==> src/rtl/core_mem_port_if.sv <==
`default_nettype none
// +--------------------------------------------------------------------------+
// | core_mem_port_if                                                         |
// | Core request/response bundle plus the core's sh_mem lane.                |
// | Rev 1.0 - initial release                                                |
// +--------------------------------------------------------------------------+
interface core_mem_port_if #(
  parameter int ADDR_SIZE = 12,
  parameter int REG_SIZE  = 8
);
  logic                 req_valid;
  logic                 req_ready;
  logic                 req_we;
  logic [ADDR_SIZE-1:0] req_addr;
  logic [REG_SIZE-1:0]  req_wdata;
  logic                 resp_valid;
  logic [REG_SIZE-1:0]  resp_rdata;
  logic                 idle;
  logic                 err;
  logic [1:0]           mem_enable;
  logic [ADDR_SIZE-1:0] mem_addr;
  logic [REG_SIZE-1:0]  mem_wr_data;
  logic [REG_SIZE-1:0]  mem_rd_data;
  logic                 mem_ready;

  // Port-side view: the memory port itself.
  modport slave (
    input  req_valid, req_we, req_addr, req_wdata, mem_rd_data, mem_ready,
    output req_ready, resp_valid, resp_rdata, idle, err,
           mem_enable, mem_addr, mem_wr_data
  );

  // Driver-side view: the core and sh_mem together.
  modport master (
    output req_valid, req_we, req_addr, req_wdata, mem_rd_data, mem_ready,
    input  req_ready, resp_valid, resp_rdata, idle, err,
           mem_enable, mem_addr, mem_wr_data
  );
endinterface
`default_nettype wire

==> src/rtl/core_mem_port.sv <==
`default_nettype none
// +--------------------------------------------------------------------------+
// | core_mem_port                                                            |
// | Per-core request FIFO feeding one sh_mem lane; optional request timeout  |
// | enabled by defining MEM_PORT_TIMEOUT_EN.                                 |
// | Rev 1.0 - initial release                                                |
// +--------------------------------------------------------------------------+
module core_mem_port #(
  parameter int ADDR_SIZE = 12,
  parameter int REG_SIZE  = 8,
  parameter int DEPTH     = 4,
  parameter int TIMEOUT   = 255
) (
  input  wire logic      clk,
  input  wire logic      reset,
  core_mem_port_if.slave bus
);
  localparam int PTR_W = $clog2(DEPTH);
  localparam int CNT_W = PTR_W + 1;
  localparam logic [1:0] EN_NONE  = 2'b00;
  localparam logic [1:0] EN_READ  = 2'b01;
  localparam logic [1:0] EN_WRITE = 2'b10;

  if (DEPTH < 2 || (DEPTH & (DEPTH - 1)) != 0 || TIMEOUT < 1) begin : g_param_check
    $error("core_mem_port: DEPTH must be a power of two >= 2 and TIMEOUT >= 1");
  end

`ifdef MEM_PORT_TIMEOUT_EN
  localparam int WAIT_W = $clog2(TIMEOUT + 1);
  typedef enum logic [1:0] {S_IDLE = 2'd0, S_ISSUE = 2'd1, S_TMO = 2'd2} state_t;
  logic [WAIT_W-1:0] wait_q;
  logic              err_q;
`else
  typedef enum logic [1:0] {S_IDLE = 2'd0, S_ISSUE = 2'd1} state_t;
`endif

  state_t               state_q;
  logic [PTR_W-1:0]     wr_ptr_q, wr_ptr_d, rd_ptr_q, rd_ptr_d, nxt_ptr;
  logic [CNT_W-1:0]     count_q, count_d;
  logic                 fifo_we_q    [DEPTH];
  logic [ADDR_SIZE-1:0] fifo_addr_q  [DEPTH];
  logic [REG_SIZE-1:0]  fifo_wdata_q [DEPTH];
  logic [1:0]           mem_enable_q;
  logic [ADDR_SIZE-1:0] mem_addr_q;
  logic [REG_SIZE-1:0]  mem_wr_data_q;
  logic                 resp_valid_q;
  logic [REG_SIZE-1:0]  resp_rdata_q;

  logic                 full, push, pop, more, bypass;
  logic                 nx_we;
  logic [ADDR_SIZE-1:0] nx_addr;
  logic [REG_SIZE-1:0]  nx_wdata;

  assign full = (count_q == CNT_W'(DEPTH));
  assign push = bus.req_valid && !full;
`ifdef MEM_PORT_TIMEOUT_EN
  assign pop  = ((state_q == S_ISSUE) && bus.mem_ready) || (state_q == S_TMO);
`else
  assign pop  = (state_q == S_ISSUE) && bus.mem_ready;
`endif

  // Entries left after this cycle's pop; with one entry stored, a same-cycle
  // push becomes the next head and is forwarded straight from the request.
  assign more     = (count_q > CNT_W'(1)) || push;
  assign bypass   = (count_q == CNT_W'(1));
  assign nxt_ptr  = rd_ptr_q + PTR_W'(1);
  assign nx_we    = bypass ? bus.req_we    : fifo_we_q[nxt_ptr];
  assign nx_addr  = bypass ? bus.req_addr  : fifo_addr_q[nxt_ptr];
  assign nx_wdata = bypass ? bus.req_wdata : fifo_wdata_q[nxt_ptr];

  always_comb begin
    wr_ptr_d = wr_ptr_q;
    rd_ptr_d = rd_ptr_q;
    count_d  = count_q;
    if (push) wr_ptr_d = wr_ptr_q + PTR_W'(1);
    if (pop)  rd_ptr_d = nxt_ptr;
    count_d = count_q + CNT_W'(push) - CNT_W'(pop);
  end

  always_ff @(posedge clk or negedge reset) begin
    if (!reset) begin
      wr_ptr_q <= '0;
      rd_ptr_q <= '0;
      count_q  <= '0;
    end else begin
      wr_ptr_q <= wr_ptr_d;
      rd_ptr_q <= rd_ptr_d;
      count_q  <= count_d;
    end
  end

  always_ff @(posedge clk) begin
    if (push) begin
      fifo_we_q[wr_ptr_q]    <= bus.req_we;
      fifo_addr_q[wr_ptr_q]  <= bus.req_addr;
      fifo_wdata_q[wr_ptr_q] <= bus.req_wdata;
    end
  end

  always_ff @(posedge clk or negedge reset) begin
    if (!reset) begin
      state_q       <= S_IDLE;
      mem_enable_q  <= EN_NONE;
      mem_addr_q    <= '0;
      mem_wr_data_q <= '0;
      resp_valid_q  <= 1'b0;
      resp_rdata_q  <= '0;
`ifdef MEM_PORT_TIMEOUT_EN
      wait_q        <= '0;
      err_q         <= 1'b0;
`endif
    end else begin
      resp_valid_q <= 1'b0;
      case (state_q)
        S_IDLE: begin
          if (count_q != '0) begin
            state_q       <= S_ISSUE;
            mem_enable_q  <= fifo_we_q[rd_ptr_q] ? EN_WRITE : EN_READ;
            mem_addr_q    <= fifo_addr_q[rd_ptr_q];
            mem_wr_data_q <= fifo_wdata_q[rd_ptr_q];
`ifdef MEM_PORT_TIMEOUT_EN
            wait_q        <= '0;
`endif
          end
        end
        S_ISSUE: begin
          if (bus.mem_ready) begin
            if (mem_enable_q == EN_READ) begin
              resp_valid_q <= 1'b1;
              resp_rdata_q <= bus.mem_rd_data;
            end
          end
`ifdef MEM_PORT_TIMEOUT_EN
          else if (wait_q == WAIT_W'(TIMEOUT - 1)) begin
            state_q      <= S_TMO;
            mem_enable_q <= EN_NONE;
            err_q        <= 1'b1;
            if (mem_enable_q == EN_READ) begin
              resp_valid_q <= 1'b1;
              resp_rdata_q <= '0;
            end
          end else begin
            wait_q <= wait_q + WAIT_W'(1);
          end
`endif
        end
        default: ;
      endcase
      // Retiring the head overrides the per-state updates above.
      if (pop) begin
        if (more) begin
          state_q       <= S_ISSUE;
          mem_enable_q  <= nx_we ? EN_WRITE : EN_READ;
          mem_addr_q    <= nx_addr;
          mem_wr_data_q <= nx_wdata;
`ifdef MEM_PORT_TIMEOUT_EN
          wait_q        <= '0;
`endif
        end else begin
          state_q      <= S_IDLE;
          mem_enable_q <= EN_NONE;
        end
      end
    end
  end

  assign bus.req_ready   = !full;
  assign bus.resp_valid  = resp_valid_q;
  assign bus.resp_rdata  = resp_rdata_q;
  assign bus.idle        = (state_q == S_IDLE) && (count_q == '0);
  assign bus.mem_enable  = mem_enable_q;
  assign bus.mem_addr    = mem_addr_q;
  assign bus.mem_wr_data = mem_wr_data_q;
`ifdef MEM_PORT_TIMEOUT_EN
  assign bus.err         = err_q;
`else
  assign bus.err         = 1'b0;
`endif

endmodule
`default_nettype wire

==> src/flat_wrapper.sv <==
// flat-port wrapper written by rule: the top's interface ports become plain ports
module core_mem_port_flat 
#(
  parameter int ADDR_SIZE = 12,
  parameter int REG_SIZE  = 8,
  parameter int DEPTH     = 4,
  parameter int TIMEOUT   = 255
)
  (clk, reset, bus_req_valid, bus_req_we, bus_req_addr, bus_req_wdata, bus_mem_rd_data, bus_mem_ready, bus_req_ready, bus_resp_valid, bus_resp_rdata, bus_idle, bus_err, bus_mem_enable, bus_mem_addr, bus_mem_wr_data);
  core_mem_port_if #(.ADDR_SIZE(ADDR_SIZE), .REG_SIZE(REG_SIZE)) bus_i ();
  input  wire logic clk;
  input  wire logic reset;
  input wire logic [$bits(bus_i.req_valid)-1:0] bus_req_valid;
  input wire logic [$bits(bus_i.req_we)-1:0] bus_req_we;
  input wire logic [$bits(bus_i.req_addr)-1:0] bus_req_addr;
  input wire logic [$bits(bus_i.req_wdata)-1:0] bus_req_wdata;
  input wire logic [$bits(bus_i.mem_rd_data)-1:0] bus_mem_rd_data;
  input wire logic [$bits(bus_i.mem_ready)-1:0] bus_mem_ready;
  output wire logic [$bits(bus_i.req_ready)-1:0] bus_req_ready;
  output wire logic [$bits(bus_i.resp_valid)-1:0] bus_resp_valid;
  output wire logic [$bits(bus_i.resp_rdata)-1:0] bus_resp_rdata;
  output wire logic [$bits(bus_i.idle)-1:0] bus_idle;
  output wire logic [$bits(bus_i.err)-1:0] bus_err;
  output wire logic [$bits(bus_i.mem_enable)-1:0] bus_mem_enable;
  output wire logic [$bits(bus_i.mem_addr)-1:0] bus_mem_addr;
  output wire logic [$bits(bus_i.mem_wr_data)-1:0] bus_mem_wr_data;
  assign bus_i.req_valid = bus_req_valid;
  assign bus_i.req_we = bus_req_we;
  assign bus_i.req_addr = bus_req_addr;
  assign bus_i.req_wdata = bus_req_wdata;
  assign bus_i.mem_rd_data = bus_mem_rd_data;
  assign bus_i.mem_ready = bus_mem_ready;
  assign bus_req_ready = bus_i.req_ready;
  assign bus_resp_valid = bus_i.resp_valid;
  assign bus_resp_rdata = bus_i.resp_rdata;
  assign bus_idle = bus_i.idle;
  assign bus_err = bus_i.err;
  assign bus_mem_enable = bus_i.mem_enable;
  assign bus_mem_addr = bus_i.mem_addr;
  assign bus_mem_wr_data = bus_i.mem_wr_data;
  core_mem_port #(.ADDR_SIZE(ADDR_SIZE), .REG_SIZE(REG_SIZE), .DEPTH(DEPTH), .TIMEOUT(TIMEOUT)) u_core (.clk(clk), .reset(reset), .bus(bus_i));
endmodule
==> config.mk <==
export PLATFORM = asap7
export DESIGN_NAME = core_mem_port_flat
export DESIGN_NICKNAME = d
export VERILOG_FILES = /design/src/rtl/core_mem_port_if.sv /design/src/rtl/core_mem_port.sv /design/src/flat_wrapper.sv
export SDC_FILE = /design/constraint.sdc
export NUM_CORES = 1
export LEC_CHECK = 0
export BUFFER_PORTS_ARGS = -buffer_cell BUFx2_ASAP7_75t_R
export CAP_MARGIN = 20
export CORE_AREA = 1 1 15.8 16
export CORNER = TC
export CTS_CLUSTER_DIAMETER = 40
export DETAILED_ROUTE_END_ITERATION = 8
export DIE_AREA = 0 0 16.8 17
export SYNTH_ARGS = -nofsm -noshare
export SYNTH_HDL_FRONTEND = slang
export SYNTH_SLANG_ARGS = --single-unit
==> constraint.sdc <==
# times in ps, capacitances in fF
create_clock -name clk -period 588 [get_ports clk]
set_input_delay 176.4 -clock clk [delete_from_list [all_inputs] [get_ports clk]]
set_output_delay 176.4 -clock clk [all_outputs]
set_load 2 [all_outputs]
* Word-level counts from Yosys, hierarchy flattened
Memory sizes are Yosys's and may differ from the RTL's. Index checks and enable logic that the tools add are counted.
Word-level totals: bits in registers 40, latch bits 0, memory bits (writable) 84, memory bits (read-only) 0, bits of input ports 33, output and inout port bits 34, memories 3
Operators by class: add/subtract/negate cells 4, multipliers 0, div/mod/pow operators 0, order comparisons 1, equality and inequality tests 4, shift operators 0, multiplexer cells 26, bitwise operators 0, reduce and logical (&&, ||, !) cells 12
Memory list:
- u_core.fifo_addr_q | words 4, bits a word 12, rd ports 2, clocked after Yosys merged registers in 0, wr ports 1, RTL line core_mem_port.sv:41 | logic [ADDR_SIZE-1:0] fifo_addr_q [DEPTH];
- u_core.fifo_wdata_q | words 4, bits a word 8, rd ports 2, clocked after Yosys merged registers in 0, wr ports 1, RTL line core_mem_port.sv:42 | logic [REG_SIZE-1:0] fifo_wdata_q [DEPTH];
- u_core.fifo_we_q | words 4, bits a word 1, rd ports 2, clocked after Yosys merged registers in 0, wr ports 1, RTL line core_mem_port.sv:40 | logic fifo_we_q [DEPTH];
Operators by type and width (count):
- $mux 12 | 5
- $mux 8 | 5
- $mux 2 | 9
- $mux 1 | 7
- $add 2x1->2 const B | 2
- $eq 2x1->1 const B | 2
- $reduce_bool 2->1 | 2
- $add 3x1->3 | 1
- $eq 3x1->1 const B | 1
- $eq 3x3->1 const B | 1
- $gt 3x1->1 const B | 1
- $logic_and 1x1->1 | 3
- $logic_not 3->1 | 1
- $reduce_and 3->1 | 1
- $reduce_bool 3->1 | 1
- $sub 3x1->3 | 1
- $logic_not 2->1 | 1
- $reduce_and 2->1 | 1
- $logic_not 1->1 | 1
- $logic_or 1x1->1 | 1

* Depth between registers and ports, before layout
depth after elaboration 6, depth in mapped cells 8

* Least setup slack after synthesis
OpenSTA, ideal clock, no wires.
path type input -> register, start input bus_req_valid, end register u_core.count_q[1], library setup time 23.9 ps, arrival time 337.0 ps, data required time 564.1 ps, slack 227.1 ps, cell stages on the path 6, buffers on the path 2, cell sequence OA21x2 BUFx6f BUFx2 AND2x2 FAx1 INVx1
Between the ends: cells in the longest elaborated chain, start to end 3
RTL lines:
- from (decl) | RTL line flat_wrapper.sv:13 | input wire logic [$bits(bus_i.req_valid)-1:0] bus_req_valid;
- $logic_and 1x1->1 | RTL line core_mem_port.sv:55 | assign push = bus.req_valid && !full;
- $add 3x1->3 | RTL line core_mem_port.sv:77 | count_d = count_q + CNT_W'(push) - CNT_W'(pop);
- $sub 3x1->3 | RTL line core_mem_port.sv:77
- named net u_core.count_d[1] | RTL line core_mem_port.sv:39 | logic [CNT_W-1:0] count_q, count_d;
- to (signal assigned) | RTL line core_mem_port.sv:88 | count_q <= count_d;
- to (decl) | RTL line core_mem_port.sv:39
The timed path passes the listed nets, and every way through them passes these cells. A chain may end at the register's enable or synchronous reset.

* Worst setup path in the final report
start register u_core.count_q[0], end output bus_idle
Between the ends: cells in the longest elaborated chain, start to end 2
RTL lines:
- $logic_not 3->1 | RTL line core_mem_port.sv:170 | assign bus.idle = (state_q == S_IDLE) && (count_q == '0);
- $logic_and 1x1->1 | RTL line core_mem_port.sv:170
- to (decl) | RTL line flat_wrapper.sv:22 | output wire logic [$bits(bus_i.idle)-1:0] bus_idle;
No other way between the ends.

==> impl_metrics.toml <==
[outcome]
outcome = "finished, final reports clean"

[power]
power_report.internal_total_mw = 1.01
seq_power_share = 0.344
cellPowerDensity_nw_per_um2 = 15400
clk_pwr_share = 0.154
p_leak_nw = 79.1
ir_worst_vdd_mv = 3.55
switching_power_uw = 611
power_frac_comb = 0.502
power.share.switching = 0.376

[yosys]
yosys_warnings = 1
synth_top_area_share = 0.254
flops_latches_synth = 123
synth_seq_area_share = 0.408
netlist_instances = 740
syn_area_um2 = 96.3
synth.distinct_cells = 36
cell_accounting_for_the_most_synthesized_area = "DFFHQNx1"
netlist_top_cells_area = "DFFHQNx1, DFFASRHQNx1, AO21x1"
syn_area_per_cell_um2 = 0.130

[placement]
port_buffers = 65
place_area_um2 = 101
gpl_congestion = 0.549
detailed_place_hpwl_mm = 1.34

[layout]
final_design_area_no_fill_um2 = 106
filler_cell_count = 1144
drive_gt1_frac = 0.316
final_nets = 844
diodes = 0
layout-area-overhead-vs-synth_pct = 9.83

[drt]
drt-pass1-iter-count = 4
ant_nets = 0
m3_length_um = 998
routed_wire_length_per_instance_um = 2.24
top_routing_layer_in_use = "M5"
post-route-drc-count = 0
m2_wirelength_um = 879
routed-via-count = 6886
drt_first_iter_violations = 169
wl_mm = 2.09
vias_per_cell = 7.38
m4WireLength_um = 176

[cts]
clock_tree.htree_level_count = 4
cts_inserted_buffers = 17
cts_tree = "done"
cts_sinks = 123
worstSkewPairLatency_ps = 83
root_buffer = "BUFx4"
cts_repair_resize_count = 0
path_clk_slew_ps = 15
cts_setup_buffers = 0
cts.hold.buffers_added = 0
max-clock-path-buffers = 2

[worst_setup_path]
crit_path_top_delay_cell = "DFFASRHQNx1"
required_time_reported_for_the_critical_path_endpoint_ps = 412
ff2ff_setup_slack_ps = 177
r2r-start = "u_core.count_q[1]$_DFF_PN0_"
endpoint_kind = "primary output"
cp_max_fo = 15
launching_element_type_of_the_critical_path = "register"
crit-reg2reg-capture = "u_core.bus.mem_wr_data[6]$_DFF_PN0_"
rr_worst_depth = 5
crit_chain = "NAND3x2 > NOR2x1 > BUFx2"
critPathKind = "reg2out"
timing.critical_path.arrival_ps = 315
critical-path-max-stage-delay_ps = 121

[sta]
slew_of_the_pin_with_the_lowest_slew_margin_ps = 239
worst_clock_skew_ps = 4.93
maxClockFrequency_mhz = 2040
final-hold-violation-count = 0
finalCritPeriodShare = 0.835
slew-limit-headroom = 0.252
final_setup_tns_ps = 0
layout_min_cycle_time_ps = 491
finalSetupViolCount = 0
rsz_0062_raised_after_global_routing = "no"
number_of_max_slew_violations_in_the_final_report = 0

[global_routing]
global_route.overflow_total = 0
grt_first_pass_wirelength_mm = 3.25
via_count_of_the_first_global_routing_pass = 6288
globalRouteTotalUtil = 0.0900
pin_count_of_the_biggest_net_entering_global_routing = 99

[hold_path]
worst_hold_path_type = "reg2reg"
hold_path_depth = 2
min_delay_worst_endpoint = "u_core.fifo_addr_q[1][5]$_DFFE_PP_"
worstHoldStart = "u_core.fifo_addr_q[1][5]$_DFFE_PP_"

[floorplan]
start_util = 0.440
floorplan_core_area_um2 = 219
rows = 55
die_width_um = 16.8
die_height_um = 17
fp.dieArea_um2 = 286
top_level_port_count = 67

[job]
drv_cap = 0
==> logic make-up (layout without fill, tap and decap cells) <==
kind of cell / count (synthesis) / in the layout / synth area share
AO/OA/AOI/OAI: 265 / 265 / 0.288
XOR/XNOR: 8 / 8 / 0.0133
adder cells (fa/ha/maj): 1 / 1 / 0.00212
buffers and inverters: 140 / 185 / 0.0944
flip-flops: 123 / 123 / 0.408
other: 2 / 40 / 0.000909
AND/OR/NAND/NOR: 201 / 201 / 0.193
==> power groups by stage <==
stage               Combinational, mW  Clock (mW)  Sequential, mW
floorplan                       0.755           0           0.546
global placement                0.798           0           0.566
detailed placement              0.810           0           0.567
CTS                             0.814       0.253           0.560
global route                    0.853       0.262           0.567
finish                          0.816       0.250           0.559
==> placed cells by master, fill, tap and decap left out, types with 7 or more instances in the layout <==
master | Yosys | final
AO21x1 | 127 | 127
DFFHQNx1 | 84 | 84
INVx1 | 80 | 80
BUFx2 | 33 | 66
NAND2x1 | 62 | 62
OA211x2 | 60 | 60
NOR2x1 | 48 | 48
AND2x2 | 40 | 40
DFFASRHQNx1 | 39 | 39
TIEHIx1 | 1 | 39
OA21x2 | 30 | 30
OR3x1 | 20 | 20
BUFx10 | 0 | 17
AND4x1 | 15 | 15
AO221x1 | 13 | 13
AOI21x1 | 12 | 12
OAI22x1 | 8 | 8
XNOR2x2 | 7 | 7
==> per-stage QoR <==
step	total power, mW	hold slack (ps)	utilization	setup WS (ps)	cells
2_1_floorplan	1.30	65.0	-	227	778
3_3_place_gp	1.36	66.6	0.461	175	901
3_5_place_dp	1.38	67.3	0.461	170	901
4_1_cts	1.63	67.4	0.483	96.8	933
5_1_grt	1.68	69.7	0.483	81.8	933
6_report	1.63	68.2	0.483	96.9	933
==> how the worst max path moves through the flow <==
stage / endpoint / startpoint
finish: bus_idle / u_core.count_q[0]$_DFF_PN0_
global route: bus_idle / u_core.count_q[0]$_DFF_PN0_
CTS: bus_idle / u_core.count_q[0]$_DFF_PN0_
detailed placement: u_core.fifo_addr_q[0][3]$_DFFE_PP_ / bus_req_valid
global placement: u_core.fifo_addr_q[0][4]$_DFFE_PP_ / bus_req_valid
floorplan: u_core.count_q[1]$_DFF_PN0_ / bus_req_valid
==> worst max-delay path, delay by kind of cell (launching register included) <==
| family | cells | cell delay, ps |
|---|---|---|
| simple gates | 2 | 84 |
| flops | 1 | 121 |
| buf+inv | 1 | 25 |
==> synthesized netlist by cell type <==
| library cell | number |
|---|---|
| INVx1 | 80 |
| FAx1 | 1 |
| BUFx12f | 2 |
| AND4x1 | 15 |
| TIELOx1 | 1 |
| XOR2x2 | 1 |
| NOR2x1 | 48 |
| AND3x1 | 5 |
| XNOR2x2 | 7 |
| NAND3x2 | 3 |
| BUFx6f | 9 |
| OA21x2 | 30 |
| AND2x2 | 40 |
| AO22x1 | 4 |
| OR3x1 | 20 |
| OR2x2 | 5 |
| DFFHQNx1 | 84 |
| OA222x2 | 1 |
| DFFASRHQNx1 | 39 |
| NAND2x1 | 62 |
| AND2x4 | 1 |
| AO221x1 | 13 |
| AO21x1 | 127 |
| OAI21x1 | 1 |
| AO21x2 | 3 |
| OAI22x1 | 8 |
| INVx2 | 3 |
| AOI211x1 | 4 |
| TIEHIx1 | 1 |
| BUFx3 | 12 |
| BUFx4f | 1 |
| AOI21x1 | 12 |
| OA211x2 | 60 |
| BUFx2 | 33 |
| NAND2x2 | 2 |
| OA33x2 | 2 |
==> registers in the layout (all words and copies together), names as in the netlist <==
| register | cells |
|---|---|
| u_core.state_q | 1 |
| u_core.bus.mem_enable | 2 |
| u_core.fifo_wdata_q | 32 |
| u_core.fifo_we_q | 4 |
| u_core.fifo_addr_q | 48 |
| u_core.count_q | 3 |
| u_core.wr_ptr_q | 2 |
| u_core.bus.mem_wr_data | 8 |
| u_core.bus.resp_valid | 1 |
| u_core.bus.mem_addr | 12 |
| u_core.rd_ptr_q | 2 |
| u_core.bus.resp_rdata | 8 |
==> layer usage <==
metal	up-vias	global-route usage
M1	2618	-
M4	46	0.0279
M5	0	0.0180
M3	393	0.178
M2	3829	0.215
M7	-	0
M6	0	0
==> layout make-up <==
| type | count | area, um2 | area share |
|---|---|---|---|
| Clock buffer | 19 | 3.65 | 0.0345 |
| Clock inverter | 13 | 1.12 | 0.0106 |
| Inverter | 83 | 3.67 | 0.0347 |
| Multi-Input combinational cell | 475 | 47.8 | 0.452 |
| Sequential cell | 123 | 39.3 | 0.371 |
| Tap cell | 110 | 3.21 | 0.0303 |
| Tie cell | 40 | 1.75 | 0.0165 |
| Timing Repair Buffer | 70 | 5.23 | 0.0495 |
Note: power is estimated with default switching activity, not from simulation.
